**src/rtl/trap_capture.sv**
```systemverilog
// Trap-record queue: captures guest I/O cycles that violate the address map and serves them
// to the hypervisor through a 4-port window. Define TRAP_CAPTURE_READS_EN to also capture reads.
module trap_capture #(
    parameter int         DEPTH     = 4,
    parameter logic [7:0] BASE_PORT = 8'h40
) (
    input  logic        clk,
    input  logic        rst,
    input  logic [15:0] addr,
    input  logic [7:0]  data_in,
    output logic [7:0]  data_out,
    output logic        data_oe,
    input  logic        iorq_n,
    input  logic        rd_n,
    input  logic        wr_n,
    input  logic        m1_n,
    input  logic        io_violation,
    input  logic        trap_state,
    input  logic        virtual_enabled,
    output logic        capture_pending,
    output logic        overflow
);

    localparam int PTR_W = $clog2(DEPTH);
    localparam int CNT_W = PTR_W + 1;
    localparam logic [CNT_W-1:0] FULL_CNT = CNT_W'(DEPTH);

`ifdef TRAP_CAPTURE_READS_EN
    localparam logic READS_EN = 1'b1;
`else
    localparam logic READS_EN = 1'b0;
`endif

    typedef enum logic [1:0] {IDLE, CYC, COMMIT} state_t;

    logic [3:0]       sync1_q, sync2_q;
    logic             s_iorq, s_rd, s_wr, s_m1;

    state_t           state_q, state_d;
    logic             armed_q, armed_d;
    logic [15:0]      cyc_addr_q, cyc_addr_d;
    logic             cyc_dir_q, cyc_dir_d;
    logic             cyc_hyp_q, cyc_hyp_d;
    logic             cyc_viol_q, cyc_viol_d;
    logic [7:0]       cyc_data_q, cyc_data_d;

    logic [PTR_W-1:0] wr_ptr_q, wr_ptr_d;
    logic [PTR_W-1:0] rd_ptr_q, rd_ptr_d;
    logic [CNT_W-1:0] count_q, count_d;
    logic             overflow_q, overflow_d;

    logic [15:0]      addr_mem [DEPTH];
    logic [7:0]       data_mem [DEPTH];
    logic             dir_mem  [DEPTH];

    logic             win_hit, viol_now, commit, mem_we;
    logic             do_flush, do_ovf_clr, do_pop, do_push;
    logic [7:0]       commit_data;
    logic             q_nonempty;
    logic [3:0]       count4;
    logic [15:0]      head_addr;

    // Synchronizers reset to the asserted level so a cycle already in flight at reset
    // release looks like "iorq low" and is held off by armed_q until iorq goes high.
    always_ff @(posedge clk) begin
        if (rst) begin
            sync1_q <= 4'b0000;
            sync2_q <= 4'b0000;
        end else begin
            sync1_q <= {iorq_n, rd_n, wr_n, m1_n};
            sync2_q <= sync1_q;
        end
    end

    assign s_iorq  = sync2_q[3];
    assign s_rd    = sync2_q[2];
    assign s_wr    = sync2_q[1];
    assign s_m1    = sync2_q[0];
    assign win_hit = (addr[7:2] == BASE_PORT[7:2]);

    always_ff @(posedge clk) begin
        if (rst) begin
            state_q    <= IDLE;
            armed_q    <= 1'b0;
            cyc_addr_q <= '0;
            cyc_dir_q  <= 1'b0;
            cyc_hyp_q  <= 1'b0;
            cyc_viol_q <= 1'b0;
            cyc_data_q <= 8'hFF;
            wr_ptr_q   <= '0;
            rd_ptr_q   <= '0;
            count_q    <= '0;
            overflow_q <= 1'b0;
        end else begin
            state_q    <= state_d;
            armed_q    <= armed_d;
            cyc_addr_q <= cyc_addr_d;
            cyc_dir_q  <= cyc_dir_d;
            cyc_hyp_q  <= cyc_hyp_d;
            cyc_viol_q <= cyc_viol_d;
            cyc_data_q <= cyc_data_d;
            wr_ptr_q   <= wr_ptr_d;
            rd_ptr_q   <= rd_ptr_d;
            count_q    <= count_d;
            overflow_q <= overflow_d;
        end
    end

    always_ff @(posedge clk) begin
        if (mem_we) begin
            addr_mem[wr_ptr_q] <= cyc_addr_q;
            data_mem[wr_ptr_q] <= commit_data;
            dir_mem[wr_ptr_q]  <= cyc_dir_q;
        end
    end

    always_comb begin
        state_d     = state_q;
        armed_d     = armed_q | s_iorq;
        cyc_addr_d  = cyc_addr_q;
        cyc_dir_d   = cyc_dir_q;
        cyc_hyp_d   = cyc_hyp_q;
        cyc_viol_d  = cyc_viol_q;
        cyc_data_d  = cyc_data_q;
        wr_ptr_d    = wr_ptr_q;
        rd_ptr_d    = rd_ptr_q;
        count_d     = count_q;
        overflow_d  = overflow_q;
        commit      = 1'b0;
        mem_we      = 1'b0;
        viol_now    = io_violation & ~trap_state & virtual_enabled;
        commit_data = cyc_dir_q ? data_in : cyc_data_q;

        case (state_q)
            IDLE: begin
                if (armed_q && !s_iorq && (!s_rd || !s_wr) && s_m1) begin
                    state_d    = CYC;
                    cyc_addr_d = addr;
                    cyc_dir_d  = ~s_wr;
                    cyc_hyp_d  = trap_state & win_hit;
                    cyc_viol_d = viol_now;
                    cyc_data_d = s_wr ? 8'hFF : data_in;
                end
            end
            CYC: begin
                cyc_viol_d = cyc_viol_q | viol_now;
                if (cyc_dir_q) begin
                    cyc_data_d = data_in;
                end
                // The queue action lands on the edge that leaves CYC; COMMIT is a one-clk settle.
                if (s_iorq) begin
                    state_d = COMMIT;
                    commit  = 1'b1;
                end
            end
            COMMIT: state_d = IDLE;
            default: state_d = IDLE;
        endcase

        do_flush   = commit & cyc_hyp_q & cyc_dir_q & (cyc_addr_q[1:0] == 2'd0) & commit_data[7];
        do_ovf_clr = commit & cyc_hyp_q & cyc_dir_q & (cyc_addr_q[1:0] == 2'd0) & commit_data[6];
        do_pop     = commit & cyc_hyp_q & ~cyc_dir_q & (cyc_addr_q[1:0] == 2'd3);
        do_push    = commit & ~cyc_hyp_q & (cyc_viol_q | viol_now) & (cyc_dir_q | READS_EN);

        if (do_flush) begin
            wr_ptr_d = '0;
            rd_ptr_d = '0;
            count_d  = '0;
        end else if (do_pop) begin
            if (count_q != '0) begin
                rd_ptr_d = rd_ptr_q + 1'b1;
                count_d  = count_q - 1'b1;
            end
        end else if (do_push) begin
            if (count_q == FULL_CNT) begin
                overflow_d = 1'b1;
            end else begin
                mem_we   = ~rst;
                wr_ptr_d = wr_ptr_q + 1'b1;
                count_d  = count_q + 1'b1;
            end
        end
        if (do_ovf_clr) begin
            overflow_d = 1'b0;
        end
    end

    assign q_nonempty      = (count_q != '0);
    assign count4          = 4'(count_q);
    assign head_addr       = addr_mem[rd_ptr_q];
    assign capture_pending = q_nonempty;
    assign overflow        = overflow_q;
    assign data_oe         = ~rst & trap_state & ~iorq_n & ~rd_n & m1_n & win_hit;

    // Head is only popped at commit, so these muxes hold steady for the whole read cycle.
    always_comb begin
        data_out = 8'h00;
        if (data_oe) begin
            case (addr[1:0])
                2'd0:    data_out = {q_nonempty, overflow_q, q_nonempty & dir_mem[rd_ptr_q], 1'b0, count4};
                2'd1:    data_out = q_nonempty ? head_addr[7:0]     : 8'hFF;
                2'd2:    data_out = q_nonempty ? head_addr[15:8]    : 8'hFF;
                default: data_out = q_nonempty ? data_mem[rd_ptr_q] : 8'hFF;
            endcase
        end
    end

endmodule

```
**config.mk**
```make
export PLATFORM = asap7
export DESIGN_NAME = trap_capture
export DESIGN_NICKNAME = d
export VERILOG_FILES = /design/src/rtl/trap_capture.sv
export SDC_FILE = /design/constraint.sdc
export NUM_CORES = 1
export LEC_CHECK = 0
export ABC_AREA = 1
export BUFFER_PORTS_ARGS = -buffer_cell BUFx3_ASAP7_75t_R
export CORE_ASPECT_RATIO = 0.7
export CORE_MARGIN = 1
export CORE_UTILIZATION = 45
export CORNER = TC
export CTS_CLUSTER_DIAMETER = 50
export DETAILED_ROUTE_END_ITERATION = 6
export HOLD_SLACK_MARGIN = 3.0
export PLACE_DENSITY = 0.66
export RECOVER_POWER = 100
export SYNTH_ARGS = -nofsm -noshare
export SYNTH_HDL_FRONTEND = slang
export SYNTH_SLANG_ARGS = --single-unit
```
**constraint.sdc**
```tcl
# times in ps, capacitances in fF
create_clock -name clk -period 280 [get_ports clk]
set_input_delay 42 -clock clk [delete_from_list [all_inputs] [get_ports clk]]
set_output_delay 42 -clock clk [all_outputs]
set_load 0.5 [all_outputs]
```
==> results of run 1 <==
## worst min-delay path by stage
stage / endpoint / slack (ps) / startpoint
after floorplan: sync2_q[3] / 44 / sync1_q[3]
after global placement: sync2_q[3] / 45 / sync1_q[3]
after detailed placement: sync2_q[3] / 45 / sync1_q[3]
after CTS: sync1_q[1] / 3 / wr_n
after global routing: cyc_data_q[0] / 4 / data_in[0]
final: cyc_addr_q[2] / 8 / addr[2]
## through the flow
| stage | total power [W] | area, um^2 | setup slack, ps | hold WS, ps |
|---|---|---|---|---|
| final | 0.00136 | 142 | -94.8 | 8.09 |
| after global routing | 0.00139 | 142 | -100 | 4.07 |
| after CTS | 0.00137 | 138 | -89.6 | 3.15 |
| after detailed placement | 0.000715 | 128 | 1.16 | 44.7 |
| after global placement | 0.000714 | 128 | 2.55 | 44.5 |
| after floorplan | 0.000695 | 120 | 2.74 | 43.5 |
## registers in the layout, indices dropped and copies added, names as in the netlist, named ones only
signal / count
cyc_data_q: 8
cyc_dir_q: 1
cyc_hyp_q: 1
armed_q: 1
rd_ptr_q: 2
sync2_q: 4
state_q: 2
count_q: 3
overflow: 1
data_mem: 32
dir_mem: 4
wr_ptr_q: 2
cyc_addr_q: 16
addr_mem: 64
cyc_viol_q: 1
sync1_q: 4
## Yosys cell counts (4+ instances only)
library cell | n | area, um^2
OR4x1 | 98 | 10.0
DFFHQNx1 | 148 | 43.2
NAND2x2 | 24 | 3.50
BUFx6f | 8 | 1.17
BUFx3 | 8 | 0.700
INVx1 | 74 | 3.24
AND3x1 | 6 | 0.525
NOR2x1 | 45 | 3.94
NAND2x1 | 154 | 13.5
AND2x2 | 23 | 2.01
AO21x1 | 149 | 13.0
AOI21x1 | 48 | 5.60
INVx2 | 5 | 0.292
OR3x1 | 5 | 0.437
OA21x2 | 29 | 2.96
OA211x2 | 7 | 0.816
NAND3x1 | 12 | 1.92
OAI21x1 | 50 | 5.83
BUFx2 | 63 | 4.59
NOR3x1 | 4 | 0.642
## power by group through the flow
stage	clock network, W	logic [W]	registers (W)
floorplan	0	0.0000425	0.000652
global placement	0	0.0000622	0.000652
detailed placement	0	0.0000626	0.000652
CTS	0.000662	0.0000711	0.000633
global route	0.000681	0.0000741	0.000631
finish	0.000659	0.0000710	0.000632
## per-layer routing
layer	track usage [%]	up-vias	wire length, um
M2	27.1	4922	1260
M3	17.5	566	1220
M7	0	-	2
M6	0	3	0
M1	-	3545	-
M5	1.31	3	25
M4	4.47	48	353
## worst max-delay path: stages, from the launching register on
cell and delay (ps):
DFFHQNx2 69, BUFx12f 30, BUFx4f 35, AO21x1 21
AO21x1 21, OAI21x1 18, AOI21x1 13, BUFx3 19
## layout make-up
| class | count | area [um^2] | share of cell area, % |
|---|---|---|---|
| clock buffers | 24 | 5.13 | 3.62 |
| well taps | 100 | 2.92 | 2.06 |
| inverters | 81 | 3.73 | 2.63 |
| flip-flops and latches | 148 | 43.2 | 30.4 |
| repair buffers | 185 | 19.2 | 13.6 |
| clock inverters | 8 | 0.656 | 0.463 |
| multi-input cells | 666 | 67.0 | 47.2 |
## timing repair
action / CTS / global route
pin swaps: 1 / 77
setup buffers: 6 / 8
hold buffers: 43 / 1
hold endpoints to repair: 20 / 1
gates cloned: 1 / 9
gates resized for setup: 13 / 47
setup endpoints to repair: 9 / 109
## cell families (layout without fill, tap and decap cells)
group,after synthesis,count (layout)
AOI/OAI and AO/OA,285,285
xor gates and xnor gates,2,2
buffers and inverters,161,298
DFF,148,148
and+or+nand+nor,379,379
==> summary.md, run 1 <==
| Metric | Value |
|---|---|
| Synth warnings | 1 |
| Worst skew pair latency | 90 ps |
| Drt wl/cell | 2.37 um |
| Combinational power share | 5.2% |
| Worst endpoint required time | 238 ps |
| Post-route clock period utilization | 134% |
| Final Hold Fails | 0 |
| Pwr dens | 9610 nW/um^2 |
| R2R depth | 10 |
| HP Class | primary input to register |
| Port Buffer Count | 43 |
| Failing checks | capacitance limit, slew limit, setup timing |
| Internal power | 0.00106 W |
| Via count of the first global-routing pass | 8072 |
| CTS clk-pin slew, worst paths | 17 ps |
| Layout cell share with drive strength beyond 1 | 29.1% |
| Max H-tree Level | 4 |
| Post-synthesis cell type count | 30 |
| Setup-failing EPs final | 115 |
| Compound-Gate Fraction of Synth Area | 23.7% |
| Startpoint types | register |
| Final std cells w/o fill | 1212 |
| Relative slew slack | -18.6% |
| CTS max path bufs | 2 |
| Die height | 15.7 um |
| Clk sinks | 148 |
| Synthesized area per cell | 0.123 um^2 |
| Slew @ Worst Pin | 379 ps |
| First-pass GRT wire length | 4270 um |
| Synth Cell Area | 120 um^2 |
| Die area | 337 um^2 |
| Synth Instances | 975 |
| Iter 0 DRT Violations | 217 |
| Simple-gate share of the synthesized area | 31.4% |
| Overall routing resource usage | 10.3% |
| Commonest non-fill, non-tap cells in the layout | NAND2x1 (154), AO21x1 (149), DFFHQNx1 (146) |
| Drt total wl | 2870 um |
| Worst path arrival time | 333 ps |
| TritonCTS clock tree | built |
| Final min period | 375 ps |
| Hold path depth | 5 |
| Main combinational cell family by area after synthesis | simple AND/OR/NAND/NOR gates |
| Post-Route Setup TNS | -6314 ps |
| Ports | 44 |
| Most used DFF post-synth | DFFHQNx1 |
| Core Region | 262 um^2 |
| Reg2reg end | addr_mem[0][15] |
| NetSw | 0.000305 W |
| Worst vdd ir | 0.00391 V |
| TritonCTS Buffers | 17 |
| CP Capture Type | output port |
| GP Congestion | 0.584 |
| Chip width | 21.5 um |
| DRT Pass-1 Iters | 4 |
| Sequential power share | 46.4% |
| Max-cap viol count | 1 |
| Vias per cell | 7.50 |
| Placed Cells | 1112 |
| Switching Share | 22.4% |
| CP Max Fanout | 40 |
| Syn-to-layout area delta | 18.3% |
| Final Skew | 7.97 ps |
| Layout Utilization | 54.0% |
| Clock Power Share | 48.4% |
| Remaining antenna violation count | 0 |
| Largest net degree at the start of global routing | 123 |
| RSZ-0062 raised after global routing | true |
| N_diodes | 0 |
| HPWL after detailed placement | 1840 um |
| Via Count | 9087 |
| Nets@finish | 1132 |
| Commonest non-fill, non-tap cell in the layout | NAND2x1 |
| Lkg Pwr | 158 nW |
| Worst R2R Setup Slack | -20 ps |
| Row Count | 50 |
| Crit Path Class | register to output port |
| PnR worst setup slack | -94.8 ps |
| Synth Register Bits | 148 |
| Fraction of the mapped netlist area in adder cells | 0% |
| Worst flop-to-flop path startpoint | count_q[2] |
| Final slew viol count | 123 |
| XOR/XNOR Fraction of Synth Area | 0.268% |
| Gr ovfl total | 0 |
| Initial Util | 45.7% |
| CTS Root Cell | BUFx4 |
| Fraction of registers with async set/reset | 0% |
| Max Freq | 2.67 GHz |
| Status | finished, violations left |
| Post-synthesis sequential area ratio | 36.0% |
| Fill cell count | 1331 |
| Residual DRC | 0 |
| CP Capture Point | data_out[5] |
| Syn_nets | 1008 |
(Power assumes the default switching activity.)
==> run 2: changes to the inputs <==
--- a/config.mk
+++ b/config.mk
@@ -16,4 +16,3 @@
 export HOLD_SLACK_MARGIN = 3.0
-export PLACE_DENSITY = 0.66
-export RECOVER_POWER = 100
+export RECOVER_POWER = 50
 export SYNTH_ARGS = -nofsm -noshare
==> constraint.sdc (replaced) <==
# times in ps, capacitances in fF
create_clock -name clk -period 460 [get_ports clk]
set_input_delay 0 -clock clk [delete_from_list [all_inputs] [get_ports clk]]
set_output_delay 0 -clock clk [all_outputs]
set_load 0.5 [all_outputs]
==> summary.md, run 2 (synthesis results as in run 1) <==
| Metric | Value |
|---|---|
| Status | completed (was finished, violations left) |
| Worst skew pair latency | 85 ps (was 90 ps) |
| Post-Route Setup TNS | 0 ps (was -6314 ps) |
| Delay-heaviest family, CP | simple AND/OR/NAND/NOR gates (was buffers and inverters) |
| Critical path buffer and inverter count | 3 (unchanged) |
| Largest net degree at the start of global routing | 101 (was 123) |
| Chip width | 21.5 um (unchanged) |
| Commonest non-fill, non-tap cells in the layout | NAND2x1 (155), AO21x1 (149), DFFHQNx1 (147) (was NAND2x1 (154), AO21x1 (149), DFFHQNx1 (146)) |
| CTS max path bufs | 2 (unchanged) |
| Busiest grt layer | M2 (unchanged) |
| Drt wl/cell | 2.36 um (was 2.37 um) |
| Worst endpoint required time | 523 ps (was 238 ps) |
| Port Buffer Count | 43 (unchanged) |
| Drt total wl | 2890 um (was 2870 um) |
| Top Registers | addr_mem (64), data_mem (32), cyc_addr_q (16) (unchanged) |
| Commonest non-fill, non-tap cell in the layout | NAND2x1 (unchanged) |
| Remaining antenna violation count | 0 (unchanged) |
| Nets@finish | 1143 (was 1132) |
| N_diodes | 0 (unchanged) |
| Core Region | 262 um^2 (unchanged) |
| Post-route clock period utilization | 89.4% |
| CP max-delay cell | NOR2x1 (was DFFHQNx2) |
| Die height | 15.7 um (unchanged) |
| M2 Use GR | 27.8% (was 27.1%) |
| PnR worst setup slack | 48.8 ps (was -94.8 ps) |
| Setup-failing EPs final | 0 (was 115) |
| TritonCTS clock tree | built (unchanged) |
| Overall routing resource usage | 10.6% (was 10.3%) |
| Via count of the first global-routing pass | 8290 (was 8072) |
| Final Hold Fails | 0 (unchanged) |
| Fill cell count | 1329 (was 1331) |
| Max reg flops | 64 (unchanged) |
| Final slew viol count | 0 (was 123) |
| Max Freq | 2.43 GHz |
| CTS Root Cell | BUFx4 (unchanged) |
| Vias per cell | 7.46 (was 7.50) |
| Iter 0 DRT Violations | 216 (was 217) |
| Worst Setup SP | sync2_q[3] |
| Startpoint types | register (unchanged) |
| Lkg Pwr | 136 nW (was 158 nW) |
| Relative slew slack | 21.9% (was -18.6%) |
| Ports | 44 (unchanged) |
| Pwr dens | 6080 nW/um^2 (was 9610 nW/um^2) |
| HP Class | primary input to register (unchanged) |
| DRT Pass-1 Iters | 4 (unchanged) |
| TritonCTS Buffers | 17 (unchanged) |
| Residual DRC | 0 (unchanged) |
| Layout cell share with drive strength beyond 1 | 28.9% (was 29.1%) |
| Worst flop-to-flop path startpoint | sync2_q[3] (was count_q[2]) |
| Max-cap viol count | 0 (was 1) |
| Final Skew | 5.32 ps (was 7.97 ps) |
| Die area | 337 um^2 (unchanged) |
| First-pass GRT wire length | 4420 um (was 4270 um) |
| Crit Path Class | register to register (was register to output port) |
| Gr ovfl total | 0 (unchanged) |
| Top reg by flops | addr_mem (unchanged) |
| Worst path arrival time | 475 ps (was 333 ps) |
| CTS clk-pin slew, worst paths | 16 ps (was 17 ps) |
| M4 GRT Util | 3.32% (was 4.47%) |
| Post-CTS Setup Inserts | 0 (was 6) |
| CP Cell Sequence | INVx1 -> NAND3x1 -> NOR2x2 -> NAND3x2 -> NOR2x1 -> BUFx6f -> INVx1 -> OAI21x1 (was BUFx12f -> BUFx4f -> AO21x1 -> AO21x1 -> OAI21x1 -> AOI21x1 -> BUFx3) |
| RSZ-0062 raised after global routing | false (was true) |
| Crit path largest cell delay | 105 ps (was 69 ps) |
| Hold path startpoint | data_in[3] (was addr[2]) |
| Place WS | 115 ps (was 1.16 ps) |
| Worst vdd ir | 0.00284 V (was 0.00391 V) |
| GR Util M3 | 18.8% (was 17.5%) |
| CP Capture Type | register (was output port) |
| Row Count | 50 (unchanged) |
| Most frequent CP cell | INVx1 (was AO21x1) |
| Syn-to-layout area delta | 14.2% (was 18.3%) |
| Via Count | 9123 (was 9087) |
| Slew @ Worst Pin | 250 ps (was 379 ps) |
| HPWL after detailed placement | 1700 um (was 1840 um) |
| Final min period | 411 ps |
| Initial Util | 45.7% (unchanged) |
| Max H-tree Level | 4 (unchanged) |
| GP Congestion | 0.553 (was 0.584) |
| CP Max Fanout | 31 (was 40) |
| Total power | 0.000832 W (was 0.00136 W) |
| Clk sinks | 148 (unchanged) |
## run 2: final timing paths
check,endpoint,slack (ps),depth (start not counted)
worst max-delay path,dir_mem[1],49,8
worst min-delay path,cyc_data_q[3],8,8
worst max register to register,dir_mem[1],49,8
worst min register to register,sync2_q[3],49,1
## run 2: per-layer routing
metal / part of all wire [%] / vias up / wire length (um)
M2: 45 / 5036 / 1300
M7: 0 / - / 0
M1: - / 3568 / -
M5: 1.4 / 0 / 40
M3: 44 / 468 / 1280
M6: 0 / 0 / 0
M4: 9.6 / 51 / 276
## run 2: worst register-to-register path: stages, from the launching register on
cell and delay, ps:
DFFHQNx1 68, INVx1 34, NAND3x1 25, NOR2x2 21, NAND3x2 14, NOR2x1 105
BUFx6f 74, INVx1 31, OAI21x1 18
## run 2: stage by stage
stage               instance area, um^2  instances  hold WS (ps)  utilization (%)
finish                              137       1223          8.05             52.2
global route                        137       1223          3.63             52.2
CTS                                 137       1223          3.68             52.3
detailed placement                  122       1055          22.7             46.4
global placement                    122       1055          22.7             46.4
floorplan                           120        975          5.26                -
## run 2: where the power goes
part	leakage [nW]	internal (W)	switching [W]
logic	95.8	0.0000239	0.0000264
clock network	8.31	0.000243	0.000153
registers	31.7	0.000384	0.00000190
total	136	0.000651	0.000181
## run 2: final cells by class
type,instances,area (um^2),area share (%)
clock buffer,29,5.48,4.00
tap,100,2.92,2.13
inverter,81,3.63,2.65
timing repair buffer,196,15.3,11.1
multi-input combinational,666,66.3,48.4
clock inverter,3,0.248,0.181
sequential,148,43.2,31.5
## run 2: repair_timing
| action | CTS | global route |
|---|---|---|
| hold buffers | 136 | 0 |
| resized for setup | 0 | 0 |
| endpoints found under the hold margin | 70 | 0 |
==> run 3: changes to the inputs <==
CORE_ASPECT_RATIO = 1.1   (was 0.7)
RECOVER_POWER = 100   (was 50)
==> summary.md, run 3 (synthesis results as in run 1) <==
| Metric | Value |
|---|---|
| Status | finished, violations left (was completed) |
| Failing checks | slew limit |
| Drt total wl | 2730 um (was 2890 um) |
| Post-Route Setup TNS | 0 ps (unchanged) |
| Port Buffer Count | 43 (unchanged) |
| DRT Pass-1 Iters | 3 (was 4) |
| Worst R2R Setup Slack | 57 ps (was 49 ps) |
| Die height | 19.1 um (was 15.7 um) |
| Final Hold Fails | 0 (unchanged) |
| CTS clk-pin slew, worst paths | 16 ps (about the same) |
| Largest net degree at the start of global routing | 101 (unchanged) |
| Total power | 0.000816 W (was 0.000832 W) |
| Worst skew pair latency | 86 ps (was 85 ps) |
| Ports | 44 (unchanged) |
| Top reg by flops | addr_mem (unchanged) |
| Post-cts resize count | 0 (unchanged) |
| Top Registers | addr_mem (64), data_mem (32), cyc_addr_q (16) (unchanged) |
| Final min period | 408 ps (was 411 ps) |
| Crit path largest cell delay | 75 ps (was 105 ps) |
| Iter 0 DRT Violations | 197 (was 216) |
| Die area | 336 um^2 (was 337 um^2) |
| Via count of the first global-routing pass | 8254 (was 8290) |
| M2 Routed Length | 1160 um (was 1300 um) |
| Clk sinks | 148 (unchanged) |
| Final slew viol count | 73 (was 0) |
| Slew @ Worst Pin | 347 ps (was 250 ps) |
| Relative slew slack | -8.57% (was 21.9%) |
| Syn-to-layout area delta | 14.5% (was 14.2%) |
| Remaining antenna violation count | 0 (unchanged) |
| TritonCTS Buffers | 17 (unchanged) |
| Detail Route M3 WL | 1350 um (was 1280 um) |
| TritonCTS clock tree | built (unchanged) |
| Core Region | 264 um^2 (was 262 um^2) |
| Commonest non-fill, non-tap cells in the layout | NAND2x1 (155), BUFx2 (150), AO21x1 (149) (was NAND2x1 (155), AO21x1 (149), DFFHQNx1 (147)) |
| Lkg Pwr | 134 nW (was 136 nW) |
| Post-route clock period utilization | 88.8% (was 89.4%) |
| Layout Utilization | 52.1% (was 52.2%) |
| HPWL after detailed placement | 1600 um (was 1700 um) |
| First-pass GRT wire length | 4230 um (was 4420 um) |
| Worst path arrival time | 408 ps (was 475 ps) |
| Row Count | 63 (was 50) |
| CP max-delay cell | DFFHQNx1 (was NOR2x1) |
| Final Skew | 5.86 ps (was 5.32 ps) |
| Nets@finish | 1139 (was 1143) |
| Worst endpoint required time | 460 ps (was 523 ps) |
| Residual DRC | 0 (unchanged) |
| Routed length on M4 | 178 um (was 276 um) |
| CP Max Fanout | 12 (was 31) |
| CTS Root Cell | BUFx4 (unchanged) |
| Overall routing resource usage | 9.98% (was 10.6%) |
| Fill cell count | 1385 (was 1329) |
| Worst vdd ir | 0.00234 V (was 0.00284 V) |
| Pwr dens | 5950 nW/um^2 (was 6080 nW/um^2) |
| Crit Path Class | register to output port (was register to register) |
| CP Cell Sequence | AND3x1 -> INVx1 -> BUFx2 -> OA21x2 -> OAI21x1 -> AOI21x1 -> AOI21x1 -> BUFx2 (was INVx1 -> NAND3x1 -> NOR2x2 -> NAND3x2 -> NOR2x1 -> BUFx6f -> INVx1 -> OAI21x1) |
| CTS max path bufs | 2 (unchanged) |
| Setup-failing EPs final | 0 (unchanged) |
| Max reg flops | 64 (unchanged) |
| Initial Util | 45.5% (was 45.7%) |
| Chip width | 17.6 um (was 21.5 um) |
| GP Congestion | 0.552 (was 0.553) |
| HP Class | primary input to register (unchanged) |
| N_diodes | 0 (unchanged) |
| RSZ-0062 raised after global routing | false (unchanged) |
| Vias per cell | 7.16 (was 7.46) |
| Startpoint types | register (unchanged) |
| Drt wl/cell | 2.19 um (was 2.36 um) |
| Gr ovfl total | 0 (unchanged) |
| CP Capture Type | output port (was register) |
| Commonest non-fill, non-tap cell in the layout | NAND2x1 (unchanged) |
| Max H-tree Level | 4 (unchanged) |
| Max Freq | 2.45 GHz (was 2.43 GHz) |
| Layout cell share with drive strength beyond 1 | 28.4% (was 28.9%) |
| Via Count | 8913 (was 9123) |
| Max-cap viol count | 0 (unchanged) |
run 3: cell types whose count changed in the layout (fill, tap and decap cells not counted):
cell,previous run,this run
INVx2,6,5
INVx5,1,3
BUFx2,142,150
BUFx4f,5,1
INVx1,75,76
BUFx3,52,40
INVx6,0,2
BUFx6f,3,2
BUFx10,21,16
BUFx24,1,2
CKINVDCx5p33,0,2
INVx3,2,4
run 3: layout make-up:
class / instances / area, um^2 / area share [%]
Multi-Input combinational cell: 666 / 66.3 / 48.3
Sequential cell: 148 / 43.2 / 31.4
Timing Repair Buffer: 192 / 14.7 / 10.7
Clock buffer: 20 / 4.36 / 3.18
Tap cell: 126 / 3.67 / 2.68
Inverter: 81 / 3.62 / 2.63
Clock inverter: 11 / 1.47 / 1.07
run 3: timing repair:
action	in CTS	in global routing
hold endpoints to repair	77	1
hold buffers	135	1
setup buffers	0	0
setup endpoints to repair	0	0
run 3: final timing paths:
| path | cells after the start | startpoint | to |
|---|---|---|---|
| worst max-delay path | 8 | count_q[0] | data_out[7] |
| worst min-delay path | 6 | data_in[6] | data_mem[2][6] |
| worst max register to register | 7 | sync2_q[3] | addr_mem[2][15] |
| worst min register to register | 1 | sync1_q[3] | sync2_q[3] |
run 3: metal layers:
layer	part of all wire, %	global-route usage [%]	vias up
M7	0	0	-
M6	0	0	0
M5	1.4	1.84	0
M4	6.5	2.15	36
M3	49	19.9	386
M2	43	24.5	4932
M1	-	-	3559
run 3: worst max-delay path, delay by kind of cell, from the launching register on:
kind / cells / cell delay (ps)
buf+inv: 3 / 100
compound gates: 4 / 77
simple gates: 1 / 64
flops: 1 / 75
run 3: power by group:
part	internal, W	switching, W
Combinational	0.0000237	0.0000259
Clock	0.000213	0.000169
Sequential	0.000383	0.00000180
Total	0.000619	0.000197
run 3: per-stage QoR:
step / instances / area [um^2] / setup slack [ps] / hold slack (ps)
floorplan: 975 / 120 / 178 / 5.26
global placement: 1077 / 122 / 115 / 22.8
detailed placement: 1077 / 122 / 113 / 22.6
CTS: 1243 / 138 / 66.3 / 3.14
global route: 1244 / 137 / 33.7 / 3.63
finish: 1244 / 137 / 51.5 / 6.40
